--- src/rtl/ba1533_pkg.sv ---
// rtl/ba1533_pkg.sv - shared types and default dividers for the BA1533 transmit controller
//
// Purpose: FSM state enums and default clock dividers used by ba1533_uart_rx and ba1533_tx.
// Ports:   none (package).

package ba1533_pkg;

  typedef enum logic [1:0] {
    RX_IDLE  = 2'd0,
    RX_START = 2'd1,
    RX_DATA  = 2'd2,
    RX_STOP  = 2'd3
  } rx_state_e;

  typedef enum logic {
    SER_IDLE  = 1'b0,
    SER_SHIFT = 1'b1
  } ser_state_e;

  localparam int DEF_BAUD_DIV = 434;         // 50 MHz / 115200
  localparam int DEF_BIT_DIV  = 50;          // 1 Mb/s at 50 MHz
  localparam int DEF_HB_DIV   = 25_000_000;  // heartbeat half-period
  localparam int DEF_ACT_HOLD = 2_500_000;   // activity LED hold time

endpackage

--- src/rtl/ba1533_uart_rx.sv ---
// rtl/ba1533_uart_rx.sv - 8N1 UART receiver with input synchronizer
//
// Purpose: synchronizes the asynchronous RX line, detects start edges, samples
//          8 data bits LSB-first at mid-bit and checks the stop bit.
// Ports:
//   clk, rst_n  : clock, asynchronous active-low reset
//   rxd_i       : raw serial input, idle high
//   rx_byte     : received byte, stable while rx_valid is high
//   rx_valid    : 1-cycle pulse for a byte with a good stop bit
//   frame_err   : 1-cycle pulse when the stop bit is sampled low

module ba1533_uart_rx
  import ba1533_pkg::*;
#(
  parameter int BAUD_DIV = DEF_BAUD_DIV
) (
  input  logic       clk,
  input  logic       rst_n,
  input  logic       rxd_i,
  output logic [7:0] rx_byte,
  output logic       rx_valid,
  output logic       frame_err
);

  localparam int            CW       = $clog2(BAUD_DIV);
  localparam logic [CW-1:0] CNT_LAST = CW'(BAUD_DIV - 1);
  localparam logic [CW-1:0] CNT_HALF = CW'(BAUD_DIV / 2 - 1);

  logic          sync1_q, sync2_q, prev_q;
  rx_state_e     state_q, state_d;
  logic [CW-1:0] cnt_q, cnt_d;
  logic [2:0]    bit_q, bit_d;
  logic [7:0]    shreg_q, shreg_d;
  logic          valid_q, valid_d;
  logic          err_q, err_d;

  // Two-flop synchronizer plus one more stage for falling-edge detection.
  always_ff @(posedge clk or negedge rst_n) begin
    if (!rst_n) begin
      sync1_q <= 1'b1;
      sync2_q <= 1'b1;
      prev_q  <= 1'b1;
    end else begin
      sync1_q <= rxd_i;
      sync2_q <= sync1_q;
      prev_q  <= sync2_q;
    end
  end

  always_ff @(posedge clk or negedge rst_n) begin
    if (!rst_n) begin
      state_q <= RX_IDLE;
      cnt_q   <= '0;
      bit_q   <= '0;
      shreg_q <= '0;
      valid_q <= 1'b0;
      err_q   <= 1'b0;
    end else begin
      state_q <= state_d;
      cnt_q   <= cnt_d;
      bit_q   <= bit_d;
      shreg_q <= shreg_d;
      valid_q <= valid_d;
      err_q   <= err_d;
    end
  end

  always_comb begin
    state_d = state_q;
    cnt_d   = cnt_q;
    bit_d   = bit_q;
    shreg_d = shreg_q;
    unique case (state_q)
      RX_IDLE: begin
        cnt_d = '0;
        if (prev_q && !sync2_q) state_d = RX_START;
      end
      RX_START: begin
        if (cnt_q == CNT_HALF) begin
          cnt_d   = '0;
          bit_d   = '0;
          // Line back high at mid start bit: a glitch, not a frame.
          state_d = sync2_q ? RX_IDLE : RX_DATA;
        end else begin
          cnt_d = cnt_q + CW'(1);
        end
      end
      RX_DATA: begin
        if (cnt_q == CNT_LAST) begin
          cnt_d   = '0;
          shreg_d = {sync2_q, shreg_q[7:1]};
          bit_d   = bit_q + 3'd1;
          if (bit_q == 3'd7) state_d = RX_STOP;
        end else begin
          cnt_d = cnt_q + CW'(1);
        end
      end
      RX_STOP: begin
        if (cnt_q == CNT_LAST) begin
          cnt_d   = '0;
          state_d = RX_IDLE;
        end else begin
          cnt_d = cnt_q + CW'(1);
        end
      end
      default: state_d = RX_IDLE;
    endcase
  end

  always_comb begin
    valid_d = (state_q == RX_STOP) && (cnt_q == CNT_LAST) && sync2_q;
    err_d   = (state_q == RX_STOP) && (cnt_q == CNT_LAST) && !sync2_q;
  end

  assign rx_byte   = shreg_q;
  assign rx_valid  = valid_q;
  assign frame_err = err_q;

endmodule

--- src/rtl/ba1533_tx.sv ---
// rtl/ba1533_tx.sv - BA1533 transmit controller top: UART echo, bit serializer, LEDs
//
// Purpose: echoes each received UART byte, serializes it MSB-first onto
//          tx_bit_data and drives activity/busy/error/heartbeat LEDs.
// Ports:
//   clk, rst_n  : clock, asynchronous active-low reset
//   UART_RXD    : serial input from host, 8N1, idle high
//   UART_TXD    : serial echo output, 8N1, idle high
//   tx_bit_data : serialized payload, idle low
//   led1..led4  : RX activity, serializer busy, sticky error, heartbeat

module ba1533_tx
  import ba1533_pkg::*;
#(
  parameter int BAUD_DIV = DEF_BAUD_DIV,
  parameter int BIT_DIV  = DEF_BIT_DIV,
  parameter int HB_DIV   = DEF_HB_DIV,
  parameter int ACT_HOLD = DEF_ACT_HOLD
) (
  input  logic clk,
  input  logic rst_n,
  input  logic UART_RXD,
  output logic UART_TXD,
  output logic tx_bit_data,
  output logic led1,
  output logic led2,
  output logic led3,
  output logic led4
);

  localparam int             BCW       = $clog2(BAUD_DIV);
  localparam int             SCW       = $clog2(BIT_DIV);
  localparam int             HCW       = $clog2(HB_DIV);
  localparam int             ACW       = $clog2(ACT_HOLD);
  localparam logic [BCW-1:0] BAUD_LAST = BCW'(BAUD_DIV - 1);
  localparam logic [SCW-1:0] SER_LAST  = SCW'(BIT_DIV - 1);
  localparam logic [HCW-1:0] HB_LAST   = HCW'(HB_DIV - 1);
  localparam logic [ACW-1:0] ACT_LAST  = ACW'(ACT_HOLD - 1);

  logic [7:0] rx_byte;
  logic       rx_valid;
  logic       frame_err;

  ba1533_uart_rx #(.BAUD_DIV(BAUD_DIV)) u_rx (
    .clk       (clk),
    .rst_n     (rst_n),
    .rxd_i     (UART_RXD),
    .rx_byte   (rx_byte),
    .rx_valid  (rx_valid),
    .frame_err (frame_err)
  );

  // ---------------- UART echo transmitter ----------------
  logic           utx_busy_q;
  logic [BCW-1:0] utx_cnt_q;
  logic [3:0]     utx_left_q;   // bits still to send after the current one
  logic [8:0]     utx_sh_q;     // data bits then stop bit, shifted out LSB first
  logic           txd_q;

  always_ff @(posedge clk or negedge rst_n) begin
    if (!rst_n) begin
      utx_busy_q <= 1'b0;
      utx_cnt_q  <= '0;
      utx_left_q <= '0;
      utx_sh_q   <= '0;
      txd_q      <= 1'b1;
    end else if (!utx_busy_q) begin
      // A byte arriving while busy is simply not echoed.
      if (rx_valid) begin
        utx_busy_q <= 1'b1;
        utx_cnt_q  <= '0;
        utx_left_q <= 4'd9;
        utx_sh_q   <= {1'b1, rx_byte};
        txd_q      <= 1'b0;
      end
    end else if (utx_cnt_q == BAUD_LAST) begin
      utx_cnt_q <= '0;
      if (utx_left_q == 4'd0) begin
        utx_busy_q <= 1'b0;
      end else begin
        txd_q      <= utx_sh_q[0];
        utx_sh_q   <= {1'b1, utx_sh_q[8:1]};
        utx_left_q <= utx_left_q - 4'd1;
      end
    end else begin
      utx_cnt_q <= utx_cnt_q + BCW'(1);
    end
  end

  // ---------------- Bit serializer ----------------
  ser_state_e     ser_state_q, ser_state_d;
  logic [SCW-1:0] ser_cnt_q, ser_cnt_d;
  logic [2:0]     ser_idx_q, ser_idx_d;
  logic [7:0]     ser_byte_q, ser_byte_d;
  logic           tx_bit_q, tx_bit_d;
  logic           ser_ovf;

  always_ff @(posedge clk or negedge rst_n) begin
    if (!rst_n) begin
      ser_state_q <= SER_IDLE;
      ser_cnt_q   <= '0;
      ser_idx_q   <= '0;
      ser_byte_q  <= '0;
      tx_bit_q    <= 1'b0;
    end else begin
      ser_state_q <= ser_state_d;
      ser_cnt_q   <= ser_cnt_d;
      ser_idx_q   <= ser_idx_d;
      ser_byte_q  <= ser_byte_d;
      tx_bit_q    <= tx_bit_d;
    end
  end

  always_comb begin
    ser_state_d = ser_state_q;
    unique case (ser_state_q)
      SER_IDLE:  if (rx_valid) ser_state_d = SER_SHIFT;
      SER_SHIFT: if (ser_cnt_q == SER_LAST && ser_idx_q == 3'd0) ser_state_d = SER_IDLE;
      default:   ser_state_d = SER_IDLE;
    endcase
  end

  always_comb begin
    ser_cnt_d  = ser_cnt_q;
    ser_idx_d  = ser_idx_q;
    ser_byte_d = ser_byte_q;
    tx_bit_d   = tx_bit_q;
    ser_ovf    = 1'b0;
    unique case (ser_state_q)
      SER_IDLE: begin
        tx_bit_d = 1'b0;
        if (rx_valid) begin
          ser_byte_d = rx_byte;
          ser_cnt_d  = '0;
          ser_idx_d  = 3'd7;
          tx_bit_d   = rx_byte[7];
        end
      end
      SER_SHIFT: begin
        // Includes the final cycle of the last bit: a byte then is still dropped.
        ser_ovf = rx_valid;
        if (ser_cnt_q == SER_LAST) begin
          ser_cnt_d = '0;
          if (ser_idx_q == 3'd0) begin
            tx_bit_d = 1'b0;
          end else begin
            ser_idx_d = ser_idx_q - 3'd1;
            tx_bit_d  = ser_byte_q[ser_idx_q - 3'd1];
          end
        end else begin
          ser_cnt_d = ser_cnt_q + SCW'(1);
        end
      end
      default: tx_bit_d = 1'b0;
    endcase
  end

  // ---------------- LEDs ----------------
  logic [HCW-1:0] hb_cnt_q;
  logic           hb_q;
  logic [ACW-1:0] act_cnt_q;
  logic           act_q;
  logic           err_q;

  always_ff @(posedge clk or negedge rst_n) begin
    if (!rst_n) begin
      hb_cnt_q  <= '0;
      hb_q      <= 1'b0;
      act_cnt_q <= '0;
      act_q     <= 1'b0;
      err_q     <= 1'b0;
    end else begin
      if (hb_cnt_q == HB_LAST) begin
        hb_cnt_q <= '0;
        hb_q     <= ~hb_q;
      end else begin
        hb_cnt_q <= hb_cnt_q + HCW'(1);
      end

      // Down-counter: each new byte reloads the full hold time.
      if (rx_valid) begin
        act_q     <= 1'b1;
        act_cnt_q <= ACT_LAST;
      end else if (act_q) begin
        if (act_cnt_q == '0) act_q <= 1'b0;
        else                 act_cnt_q <= act_cnt_q - ACW'(1);
      end

      if (frame_err || ser_ovf) err_q <= 1'b1;
    end
  end

  assign UART_TXD    = txd_q;
  assign tx_bit_data = tx_bit_q;
  assign led1        = act_q;
  assign led2        = (ser_state_q == SER_SHIFT);
  assign led3        = err_q;
  assign led4        = hb_q;

endmodule

--- config.mk ---
export PLATFORM = asap7
export DESIGN_NAME = ba1533_tx
export DESIGN_NICKNAME = d
export VERILOG_FILES = /design/src/rtl/ba1533_pkg.sv /design/src/rtl/ba1533_uart_rx.sv /design/src/rtl/ba1533_tx.sv
export SDC_FILE = /design/constraint.sdc
export NUM_CORES = 1
export LEC_CHECK = 0
export ABC_AREA = 1
export BUFFER_PORTS_ARGS = -buffer_cell BUFx4_ASAP7_75t_R
export CORE_ASPECT_RATIO = 0.8
export CORE_MARGIN = 1.2
export CORE_UTILIZATION = 45
export CORNER = BC
export DETAILED_ROUTE_END_ITERATION = 10
export GPL_TIMING_DRIVEN = 1
export PLACE_DENSITY_LB_ADDON = 0.08
export SYNTH_ARGS = -nofsm -noshare
export SYNTH_HDL_FRONTEND = slang
export SYNTH_SLANG_ARGS = --single-unit
--- constraint.sdc ---
# times in ps, capacitances in fF
create_clock -name clk -period 420 [get_ports clk]
set_clock_uncertainty 5 [all_clocks]
set_input_delay 42 -clock clk [delete_from_list [all_inputs] [get_ports clk]]
set_output_delay 42 -clock clk [all_outputs]
set_load 3 [all_outputs]
==> results of run 1 <==
[path summary, 6_finish.rpt]
path	cells past startpoint	to	startpoint
min in group clk	4	u_rx.sync1_q	UART_RXD
min reg2reg	1	u_rx.sync2_q	u_rx.sync1_q
min	2	act_cnt_q[15]	rst_n
max	9	act_cnt_q[14]	act_cnt_q[0]
max in group asynchronous	3	u_rx.bit_q[0]	rst_n
max reg2reg	9	act_cnt_q[14]	act_cnt_q[0]
[cell usage after synthesis]
library cell             instances  share of area
NOR2x1_ASAP7_75t_R             103          0.086
OR5x1_ASAP7_75t_R                1         0.0011
AND4x1_ASAP7_75t_R              13          0.013
OAI21x1_ASAP7_75t_R             70          0.078
AND3x1_ASAP7_75t_R              28          0.023
AO21x1_ASAP7_75t_R              33          0.028
INVx1_ASAP7_75t_R              102          0.043
BUFx6f_ASAP7_75t_R               1         0.0014
AND2x2_ASAP7_75t_R              19          0.016
BUFx3_ASAP7_75t_R                6         0.0050
XOR2x2_ASAP7_75t_R              18          0.028
AO32x1_ASAP7_75t_R               2         0.0022
TIEHIx1_ASAP7_75t_R              1        0.00042
OR2x2_ASAP7_75t_R                3         0.0025
BUFx2_ASAP7_75t_R               14         0.0098
OR4x1_ASAP7_75t_R               12          0.012
INVx2_ASAP7_75t_R                1        0.00056
NOR3x1_ASAP7_75t_R               6         0.0092
XNOR2x2_ASAP7_75t_R              7          0.011
AND2x4_ASAP7_75t_R               1         0.0014
NAND3x1_ASAP7_75t_R             16          0.025
AOI22x1_ASAP7_75t_R              1         0.0014
NAND2x2_ASAP7_75t_R              7         0.0098
AO22x1_ASAP7_75t_R               3         0.0038
NOR2x2_ASAP7_75t_R               3         0.0042
OR3x1_ASAP7_75t_R                1        0.00084
DFFASRHQNx1_ASAP7_75t_R        119           0.43
OA21x2_ASAP7_75t_R              18          0.018
OA22x2_ASAP7_75t_R               1         0.0014
OAI22x1_ASAP7_75t_R              2         0.0028
NAND2x1_ASAP7_75t_R            115          0.096
AOI21x1_ASAP7_75t_R             29          0.032
OA211x2_ASAP7_75t_R              1         0.0011
[state kept, by name, summed over array words and instances (netlist names), 2 cells and up]
register      cells
utx_cnt_q         9
ser_idx_q         3
hb_cnt_q         25
u_rx.cnt_q        9
utx_sh_q          9
ser_cnt_q         6
u_rx.bit_q        3
ser_byte_q        7
act_cnt_q        22
u_rx.state_q      2
utx_left_q        4
u_rx.rx_byte      8
[through the flow]
| step | setup WS (ps) | hold WS, ps | util | area [um2] | std cells |
|---|---|---|---|---|---|
| global placement | 147.9 | 26.45 | 0.4988 | 111.9 | 965 |
| global route | 130.3 | 2.267 | 0.5266 | 118.1 | 1002 |
| detailed placement | 143.6 | 26.55 | 0.4999 | 112.1 | 966 |
| CTS | 140.1 | 6.228 | 0.5266 | 118.1 | 1002 |
| finish | 137.3 | 0.5204 | 0.5266 | 118.1 | 1002 |
| floorplan | 205.3 | 11.21 | - | 109.5 | 875 |
[cell usage in the layout (no fill, tap or decap), types with 2 or more instances in the layout]
cell type,instances
INVx1_ASAP7_75t_R,102
OAI21x1_ASAP7_75t_R,70
AND4x1_ASAP7_75t_R,13
INVx4_ASAP7_75t_R,3
NAND3x1_ASAP7_75t_R,16
AND2x2_ASAP7_75t_R,19
NOR2x2_ASAP7_75t_R,3
NAND2x2_ASAP7_75t_R,7
BUFx4_ASAP7_75t_R,9
INVx5_ASAP7_75t_R,2
AOI21x1_ASAP7_75t_R,29
BUFx3_ASAP7_75t_R,5
AO22x1_ASAP7_75t_R,3
NOR2x1_ASAP7_75t_R,103
OR4x1_ASAP7_75t_R,12
OAI22x1_ASAP7_75t_R,2
AO21x1_ASAP7_75t_R,33
NOR3x1_ASAP7_75t_R,6
XNOR2x2_ASAP7_75t_R,7
BUFx12_ASAP7_75t_R,3
XOR2x2_ASAP7_75t_R,18
OR2x2_ASAP7_75t_R,3
DFFASRHQNx1_ASAP7_75t_R,119
OA21x2_ASAP7_75t_R,18
AND3x1_ASAP7_75t_R,28
AO32x1_ASAP7_75t_R,2
TIEHIx1_ASAP7_75t_R,119
BUFx2_ASAP7_75t_R,5
BUFx8_ASAP7_75t_R,4
NAND2x1_ASAP7_75t_R,115
BUFx10_ASAP7_75t_R,16
[where the power goes]
part           total [mW]  internal, mW  switching, mW
logic              0.0921        0.0308         0.0613
registers           0.273         0.258         0.0148
clock network       0.518         0.329          0.190
total               0.883         0.617          0.266
[worst max-delay path, cell delays in order, from the launching register on]
cell	delay (ps)
DFFASRHQNx1_ASAP7_75t_R	58
NAND2x2_ASAP7_75t_R	20
NOR2x2_ASAP7_75t_R	22
NAND2x2_ASAP7_75t_R	22
NOR2x2_ASAP7_75t_R	15
AOI21x1_ASAP7_75t_R	11
BUFx3_ASAP7_75t_R	34
NOR2x2_ASAP7_75t_R	45
NAND2x1_ASAP7_75t_R	23
OAI21x1_ASAP7_75t_R	10
[per-layer routing]
layer | track usage | vias up | wire length, um
M7 | 0 | - | 0
M3 | 0.1358 | 251 | 829
M4 | 0.01912 | 36 | 108
M6 | 0 | 0 | 0
M5 | 0.01722 | 0 | 27
M2 | 0.1714 | 3779 | 755
M1 | - | 2582 | -
[timing repair]
action / 4_1_cts / 5_1_grt
endpoints found under the hold margin: 10 / 0
setup buffers: 0 / 0
hold buffers: 4 / 0
gates resized for setup: 0 / 0
[layout make-up]
class	count	area (um2)
Sequential cell	119	45.11
Fill cell	1141	106.2
Tie cell	119	5.205
Timing Repair Buffer	18	1.808
Tap cell	98	2.858
Inverter	103	4.520
Clock inverter	7	0.8602
Multi-Input combinational cell	513	52.94
Clock buffer	25	4.841
[cells by family (layout without fill, tap and decap cells)]
family | after synthesis | in the layout
simple gates | 328 | 328
buf+inv | 124 | 153
compound gates | 160 | 160
other cells | 1 | 119
flops | 119 | 119
xor+xnor | 25 | 25
==> metrics.log, run 1 <==
INFO  metric status = completed
INFO  metric firstDrtPassIters = 4
INFO  metric pin_count_of_the_biggest_net_entering_global_routing = 66
INFO  metric initial_utilization = 0.4650
INFO  metric regToRegSetupSlack = 137 ps
INFO  metric grt_first_pass_wirelength = 2934 um
INFO  metric worstSetupEndpointType = flip-flop
INFO  metric skew_pair_late_insertion_delay = 63 ps
INFO  metric yosys.area_share.xor_xnor = 0.03844
INFO  metric timing.final.hold_violations = 0
INFO  metric synth_area = 104.3 um2
INFO  metric timing.setup.tns = 0 ps
INFO  metric tritoncts = done
INFO  metric setup_viol = 0
INFO  metric floorplan.die.width = 19.42 um
INFO  metric max_slew_margin = 0.5020
INFO  metric synth-simple-area-share = 0.3004
INFO  metric max-cap-violations = 0
INFO  metric track_usage = 0.07036
INFO  metric dr.first_iter.drc_count = 121
INFO  metric clk_transition_reported_paths = 11 ps
INFO  metric largest_family_of_logic_cells_by_synthesized_area = simple AND/OR/NAND/NOR gates
INFO  metric floorplan.die.height = 16.02 um
INFO  metric synthesis.area_per_instance = 0.1378 um2
INFO  metric synth-seq-cells = 119
INFO  metric ctsRootBufferMaster = BUFx4_ASAP7_75t_R
INFO  metric min_period_over_period = 0.6731
INFO  metric cts.htree.levels = 4
INFO  metric path_max_fanout = 22
INFO  metric hold_class = in -> async
INFO  metric p_leak = 60.12 nW
INFO  metric timing.fmax = 3538 MHz
INFO  metric yosysSeqAreaShare = 0.4325
INFO  metric post_drt_via_cell_ratio = 6.635
INFO  metric design.die.area = 311.1 um2
INFO  metric setup_repair_after_global_routing_missed_its_margin = false
INFO  metric final_layout_size_suffix_gt1_frac = 0.1427
INFO  metric vias = 6648
INFO  metric worst-slew-pin-transition = 159.4 ps
INFO  metric period_minus_slack = 282.7 ps
INFO  metric drc = 0
INFO  metric timing_max_transition_violations_final = 0
INFO  metric dpl.hpwl = 1245 um
INFO  metric synthToLayoutAreaGrowth = 13.27%
INFO  metric synthCells = 757
INFO  metric placeableCoreArea = 224.3 um2
INFO  metric clkSinkCount = 119
INFO  metric cts_inserted_buffers = 17
INFO  metric power.density = 7474 mW/mm2
INFO  metric ctsLongestPathBuffers = 2
INFO  metric avgRoutedWirePerCell = 1.717 um
INFO  metric synthesized_area_fraction_occupied_by_ao_oa_aoi_and_oai_cells = 0.1687
INFO  metric max-vdd-ir-drop = 3352 uV
INFO  metric grt_pass1_vias = 6288
INFO  metric synth-warning-count = 1
INFO  metric gpl.final_weighted_congestion = 0.5364
INFO  metric total_power = 882.9 uW
INFO  metric ant_nets = 0
INFO  metric detail_route.wirelength = 1720 um
INFO  metric timing.setup.critical_path_class = reg -> reg
INFO  metric buffer_ports.inserted = 8
INFO  metric worstSetupStartpointType = flip-flop
INFO  metric antenna_cells = 0
INFO  metric floorplan.io_pins = 9
INFO  metric critical_path_required = 469 ps
INFO  metric yosys.cell_types.count = 33
INFO  metric placementRows = 49
INFO  metric grt_remaining_overflow = 0
INFO  metric final_net_count = 894
INFO  metric worst-endpoint-arrival = 332 ps
INFO  metric synthAdderAreaFrac = 0
Power figures use the tool's default switching activity.
==> run 2: changes to the inputs <==
ABC_AREA = 0   (was 1)
clock period = 290 ps   (was 420 ps; I/O delays follow)
==> run 2 against run 1 <==
  * Combinational power is 9.7% higher
  * Global-route usage is 0.11 points lower
  * Area after synthesis is 14% lower
  * Via count is 14% lower
  * Die area is 12% lower
  * Critical path type unchanged
  * Critical endpoint is now act_cnt_q[6]
==> metrics.log, run 2 <==
INFO  metric status = completed
INFO  metric floorplan.io_pins = 9
INFO  metric placed_cells_incl_taps = 788
INFO  metric fin_util = 0.5284
INFO  metric ctsLongestPathBuffers = 2
INFO  metric dpl.hpwl = 1008 um
INFO  metric clock_power_share = 0.572
INFO  metric timing.final.hold_violations = 0
INFO  metric design.die.area = 274.5 um2
INFO  metric cts_inserted_buffers = 17
INFO  metric timing.setup.critical_path_class = reg -> reg
INFO  metric critical-path-max-stage-delay = 50 ps
INFO  metric max_slew_margin = 0.4698
INFO  metric worstSetupStartpointType = flip-flop
INFO  metric whs = 7.606 ps
INFO  metric buffer_ports.inserted = 8
INFO  metric placementRows = 46
INFO  metric setup_viol = 0
INFO  metric timing.critical_path.slowest_stage_cell = DFFASRHQNx1_ASAP7_75t_R
INFO  metric seqPwrFrac = 0.345
INFO  metric max-vdd-ir-drop = 5168 uV
INFO  metric grt_pass1_vias = 5282
INFO  metric worstSetupEndpointType = flip-flop
INFO  metric initial_utilization = 0.4604
INFO  metric power.density = 11760 mW/mm2
INFO  metric post_cts_resize_count = 0
INFO  metric post_dp_cell_area = 97.95 um2
INFO  metric total_power = 1.217 mW
INFO  metric hold_class = in -> async
INFO  metric crit_chain = AND4x1 > AND5x1 > BUFx6f > AO21x1 > XOR2x2 > AND2x2
INFO  metric post_synth_main_area_contributors = DFFASRHQNx1_ASAP7_75t_R, AND2x2_ASAP7_75t_R, OAI21x1_ASAP7_75t_R, NAND2x1_ASAP7_75t_R, AND3x1_ASAP7_75t_R
INFO  metric track_usage = 0.06922
INFO  metric ctsRootBufferMaster = BUFx4_ASAP7_75t_R
INFO  metric largest_register_ff_count = 25
INFO  metric firstDrtPassIters = 4
INFO  metric avgRoutedWirePerCell = 1.785 um
INFO  metric grt_first_pass_wirelength = 2504 um
INFO  metric placeableCoreArea = 195.8 um2
INFO  metric cts.htree.levels = 4
INFO  metric period_minus_slack = 245.1 ps
INFO  metric synthTopCellsByCount = DFFASRHQNx1_ASAP7_75t_R, INVx1_ASAP7_75t_R, AND2x2_ASAP7_75t_R
INFO  metric layout_setup_ws = 44.89 ps
INFO  metric synthToLayoutAreaGrowth = 14.78%
INFO  metric path_max_fanout = 14
INFO  metric final_layout_size_suffix_gt1_frac = 0.2299
INFO  metric most_numerous_cell_in_the_yosys_netlist = DFFASRHQNx1_ASAP7_75t_R
INFO  metric ant_nets = 0
INFO  metric max-cap-violations = 0
INFO  metric synth-async-reset-ratio = 1.000
INFO  metric vias = 5731
INFO  metric setup_repair_after_global_routing_missed_its_margin = false
INFO  metric final_net_count = 725
INFO  metric synthCells = 585
INFO  metric cell_internal_pwr = 856.6 uW
INFO  metric grt_remaining_overflow = 0
INFO  metric timing.fmax = 4080 MHz
INFO  metric dr.first_iter.drc_count = 165
INFO  metric skew_pair_late_insertion_delay = 63 ps
INFO  metric detail_route.wirelength = 1476 um
INFO  metric dpl_worst_slack = 46.96 ps
INFO  metric synthesis.area_per_instance = 0.1541 um2
INFO  metric pin_count_of_the_biggest_net_entering_global_routing = 62
INFO  metric tritoncts = done
INFO  metric clkSinkCount = 119
INFO  metric synth_largest_area_cell = DFFASRHQNx1_ASAP7_75t_R
INFO  metric floorplan.die.width = 18.23 um
INFO  metric gpl.final_weighted_congestion = 0.5095
INFO  metric power_switching_share = 0.2959
INFO  metric worst-slew-pin-transition = 169.7 ps
INFO  metric floorplan.die.height = 15.06 um
INFO  metric post_drt_via_cell_ratio = 6.930
INFO  metric p_sw = 359.9 uW
INFO  metric fill_cells = 1009
INFO  metric highest_count_cells_in_the_layout_ignoring_fill_and_taps = DFFASRHQNx1_ASAP7_75t_R, TIEHIx1_ASAP7_75t_R, INVx1_ASAP7_75t_R, AND2x2_ASAP7_75t_R, NAND2x1_ASAP7_75t_R
INFO  metric cts_post_setup_buffers_inserted = 0
INFO  metric largest-register = hb_cnt_q
INFO  metric share_comb_of_total_power = 0.083
INFO  metric synth-main-ff-cell = DFFASRHQNx1_ASAP7_75t_R
INFO  metric synth-seq-cells = 119
INFO  metric finish.cell_count_without_fillers = 827
INFO  metric critical_path_required = 334 ps
INFO  metric clk_transition_reported_paths = 11 ps
INFO  metric synth-warning-count = 1
INFO  metric timing_max_transition_violations_final = 0
INFO  metric timing.setup.tns = 0 ps
INFO  metric min_period_over_period = 0.8452
INFO  metric yosysSeqAreaShare = 0.5003
INFO  metric synth_area = 90.16 um2
INFO  metric p_leak = 51.05 nW
INFO  metric yosys.cell_types.count = 36
INFO  metric worst-endpoint-arrival = 289 ps
INFO  metric antenna_cells = 0
INFO  metric largestRegisters = hb_cnt_q (25), act_cnt_q (22)
INFO  metric synth_top_area_frac = 0.5003
INFO  metric layout.cell_area.non_filler = 103.5 um2
INFO  metric drc = 0
run 2: changes by cell type after synthesis, moves of 8 or more:
cell                 delta
OAI21x1_ASAP7_75t_R    -40
OR3x1_ASAP7_75t_R      +28
NAND3x1_ASAP7_75t_R    -12
AND2x2_ASAP7_75t_R     +24
XNOR2x2_ASAP7_75t_R     +8
BUFx2_ASAP7_75t_R       +8
NOR2x1_ASAP7_75t_R     -85
AND3x1_ASAP7_75t_R      +8
NAND2x1_ASAP7_75t_R    -76
INVx1_ASAP7_75t_R      -46
AND5x1_ASAP7_75t_R      +8
run 2: final timing paths:
kind	from	endpoint	slack [ps]	cells past startpoint
setup / recovery	act_cnt_q[8]	act_cnt_q[6]	45	6
hold / removal	rst_n	u_rx.rx_byte[0]	8	3
setup reg to reg	act_cnt_q[8]	act_cnt_q[6]	45	6
hold reg to reg	u_rx.sync1_q	u_rx.sync2_q	26	1
max in group asynchronous	rst_n	u_rx.cnt_q[6]	186	4
min in group clk	UART_RXD	u_rx.sync1_q	14	5
run 2: kinds of logic after synthesis:
family | Yosys count | share of synthesized area
simple gates | 229 | 0.2405
buf+inv | 79 | 0.04560
flops | 119 | 0.5003
compound gates | 124 | 0.1544
other cells | 1 | 0.0004851
xor+xnor | 33 | 0.05870
run 2: layout make-up:
class,instances,area (um2),share of cell area
Tap cell,92,2.683,0.02592
Multi-Input combinational cell,386,40.90,0.3952
Sequential cell,119,45.11,0.4359
Inverter,57,2.508,0.02423
Timing Repair Buffer,22,2.056,0.01986
Tie cell,119,5.205,0.05030
Clock inverter,10,0.8311,0.008030
Clock buffer,22,4.199,0.04057
run 2: power by group through the flow:
stage	Clock [mW]	Combinational, mW	Sequential [mW]
3_5_place_dp	0	0.0994	0.428
4_1_cts	0.705	0.102	0.420
2_1_floorplan	0	0.0831	0.422
6_report	0.696	0.101	0.419
3_3_place_gp	0	0.0982	0.427
5_1_grt	0.728	0.108	0.421
run 2: worst max-delay path, delay by kind of cell, from the launching register on:
| family | cells | cell delay, ps |
|---|---|---|
| AND/OR/NAND/NOR | 3 | 104 |
| flip-flops | 1 | 50 |
| XOR/XNOR | 1 | 26 |
| buffers and inverters | 1 | 23 |
| AO/OA/AOI/OAI | 1 | 20 |
run 2: timing repair:
action	4_1_cts	5_1_grt
hold buffers	7	0
hold endpoints to repair	62	0
setup endpoints to repair	0	0
run 2: per-layer routing:
metal	vias to the layer above	GRT usage	part of all wire	routed length, um
M1	2181	-	-	-
M6	0	0	0	0
M2	3332	0.1733	0.44	648
M3	195	0.1306	0.49	730
M7	-	0	0	0
M4	23	0.01960	0.055	81
M5	0	0.01680	0.011	16
==> run 3: changes to the inputs <==
clock period = 240 ps   (was 290 ps; I/O delays follow)
==> run 3 against run 2 <==
  * Critical path depth down 1
  * Routed wire length grew 0.27%
  * Worst hold slack better by 2.5 ps
==> metrics.log, run 3 (same netlist as run 2, synthesis figures left out) <==
INFO  metric grt_first_pass_wirelength = 2493 um
INFO  metric timing.critical_path.max_delay_family = simple AND/OR/NAND/NOR gates
INFO  metric worstSetupStartpointType = flip-flop
INFO  metric timing.setup.tns = 0 ps
INFO  metric synthToLayoutAreaGrowth = 17.42%
INFO  metric worst-endpoint-arrival = 271 ps
INFO  metric grt_pass1_vias = 5383
INFO  metric gpl.final_weighted_congestion = 0.5170
INFO  metric rr_worst_depth = 5
INFO  metric p_leak = 54.37 nW
INFO  metric final_net_count = 749
INFO  metric worstSetupEndpointType = flip-flop
INFO  metric hold_class = in -> reg
INFO  metric cts_inserted_buffers = 17
INFO  metric final_layout_size_suffix_gt1_frac = 0.2543
INFO  metric dpl_worst_slack = 13.11 ps
INFO  metric setup_viol = 0
INFO  metric pin_count_of_the_biggest_net_entering_global_routing = 45
INFO  metric dr.first_iter.drc_count = 98
INFO  metric power.density = 14370 mW/mm2
INFO  metric highest_count_cells_in_the_layout_ignoring_fill_and_taps = DFFASRHQNx1_ASAP7_75t_R, TIEHIx1_ASAP7_75t_R, INVx1_ASAP7_75t_R, AND2x2_ASAP7_75t_R, NAND2x1_ASAP7_75t_R
INFO  metric timing_max_transition_violations_final = 0
INFO  metric crit_chain = OR4x2 > OR4x2 > OR4x2 > XOR2x2 > AND2x2
INFO  metric ctsRootBufferMaster = BUFx4_ASAP7_75t_R
INFO  metric worst-slew-pin-transition = 167.4 ps
INFO  metric placeableCoreArea = 195.8 um2
INFO  metric max_slew_margin = 0.4768
INFO  metric post_cts_resize_count = 0
INFO  metric timing.critical_path.slowest_stage_cell = DFFASRHQNx1_ASAP7_75t_R
INFO  metric timing.fmax = 4347 MHz
INFO  metric setup_repair_after_global_routing_missed_its_margin = false
INFO  metric drc = 0
INFO  metric clk_transition_reported_paths = 11 ps
INFO  metric timing.critical_path.mode_cell = OR4x2_ASAP7_75t_R
INFO  metric timing.final.hold_violations = 0
INFO  metric floorplan.io_pins = 9
INFO  metric critical_path_buf_inv_count = 0
INFO  metric antenna_cells = 0
INFO  metric ant_nets = 0
INFO  metric post_drt_via_cell_ratio = 6.712
INFO  metric period_minus_slack = 230.0 ps
INFO  metric max-cap-violations = 0
INFO  metric timing.critical_path.to = hb_cnt_q[19]
INFO  metric largest_register_ff_count = 25
INFO  metric layout.cell_area.non_filler = 105.9 um2
INFO  metric initial_utilization = 0.4604
INFO  metric largestRegisters = hb_cnt_q (25), act_cnt_q (22)
INFO  metric regToRegSetupSlack = 10 ps
INFO  metric clkSinkCount = 119
INFO  metric status = completed
INFO  metric r2r-start = hb_cnt_q[3]
INFO  metric track_usage = 0.06876
INFO  metric layout_setup_ws = 9.954 ps
INFO  metric routed-wl-m4 = 88 um
INFO  metric firstDrtPassIters = 4
INFO  metric critical-path-max-stage-delay = 44 ps
INFO  metric timing.critical_path.depth = 5
INFO  metric min_period_over_period = 0.9585
INFO  metric hold_buffer_count_at_cts = 9
INFO  metric floorplan.die.width = 18.23 um
INFO  metric detailroute.wirelength.m3 = 723 um
INFO  metric tritoncts = done
INFO  metric dpl.hpwl = 1019 um
INFO  metric floorplan.die.height = 15.06 um
INFO  metric grt_remaining_overflow = 0
INFO  metric detail_route.wirelength = 1480 um
INFO  metric critical_path_required = 281 ps
INFO  metric design.die.area = 274.5 um2
INFO  metric vias = 5712
INFO  metric drt_m2_wl = 649 um
INFO  metric max-vdd-ir-drop = 6083 uV
INFO  metric ctsLongestPathBuffers = 2
INFO  metric crit_path_start = hb_cnt_q[3]
INFO  metric avgRoutedWirePerCell = 1.739 um
INFO  metric rr_endpoint = hb_cnt_q[19]
INFO  metric cts.htree.levels = 4
INFO  metric placementRows = 46
INFO  metric cts_post_setup_buffers_inserted = 0
INFO  metric skew_pair_late_insertion_delay = 61 ps
INFO  metric post_dp_cell_area = 99.87 um2
INFO  metric timing.setup.critical_path_class = reg -> reg
INFO  metric path_max_fanout = 8
INFO  metric largest-register = hb_cnt_q
INFO  metric buffer_ports.inserted = 8
-- run 3: cell count changes in the layout (fill, tap and decap cells not counted), sizes merged --
cell and change:
INV -2, BUF +26
-- run 3: worst register-to-register path, delay by kind of cell (launching register included) --
family           cells  stage delay (ps)
XOR/XNOR             1               29
AND/OR/NAND/NOR      4              137
flip-flops           1               44
-- run 3: how the worst min path moves through the flow --
stage                        start           end  cells after the start
after CTS                 UART_RXD  u_rx.sync1_q                      5
after floorplan              rst_n      UART_TXD                      0
after detailed placement  UART_RXD  u_rx.sync1_q                      1
final                     UART_RXD  u_rx.sync1_q                      5
after global placement    UART_RXD  u_rx.sync1_q                      1
after global routing      UART_RXD  u_rx.sync1_q                      5
-- run 3: layout make-up --
type                    instances  area (um2)
clock inverters                 8      0.7144
inverters                      57       2.508
fillers                      1025       89.97
multi-input cells             386       40.90
repair buffers                 46       4.126
flip-flops and latches        119       45.11
well taps                      92       2.683
clock buffers                  24       4.622
tie cells                     119       5.205
-- run 3: power breakdown --
group	switching [mW]	internal, mW
Sequential	0.0297	0.471
Clock	0.330	0.554
Combinational	0.0710	0.0652
-- run 3: layer usage --
layer / GRT usage / vias to the layer above / share of wire
M5: 0.01577 / 0 / 0.012
M7: 0 / - / 0
M3: 0.1310 / 190 / 0.49
M1: - / 2229 / -
M4: 0.01960 / 24 / 0.059
M2: 0.1715 / 3269 / 0.44
M6: 0 / 0 / 0
-- run 3: metrics by stage --
| step | hold WS [ps] | utilization | std cells | total power, mW |
|---|---|---|---|---|
| floorplan | -6.792 | - | 703 | 0.6105 |
| detailed placement | 25.29 | 0.5100 | 810 | 0.6429 |
| CTS | 6.911 | 0.5406 | 851 | 1.534 |
| global placement | 25.41 | 0.5100 | 810 | 0.6420 |
| global route | 6.978 | 0.5406 | 851 | 1.571 |
| finish | 10.13 | 0.5406 | 851 | 1.521 |
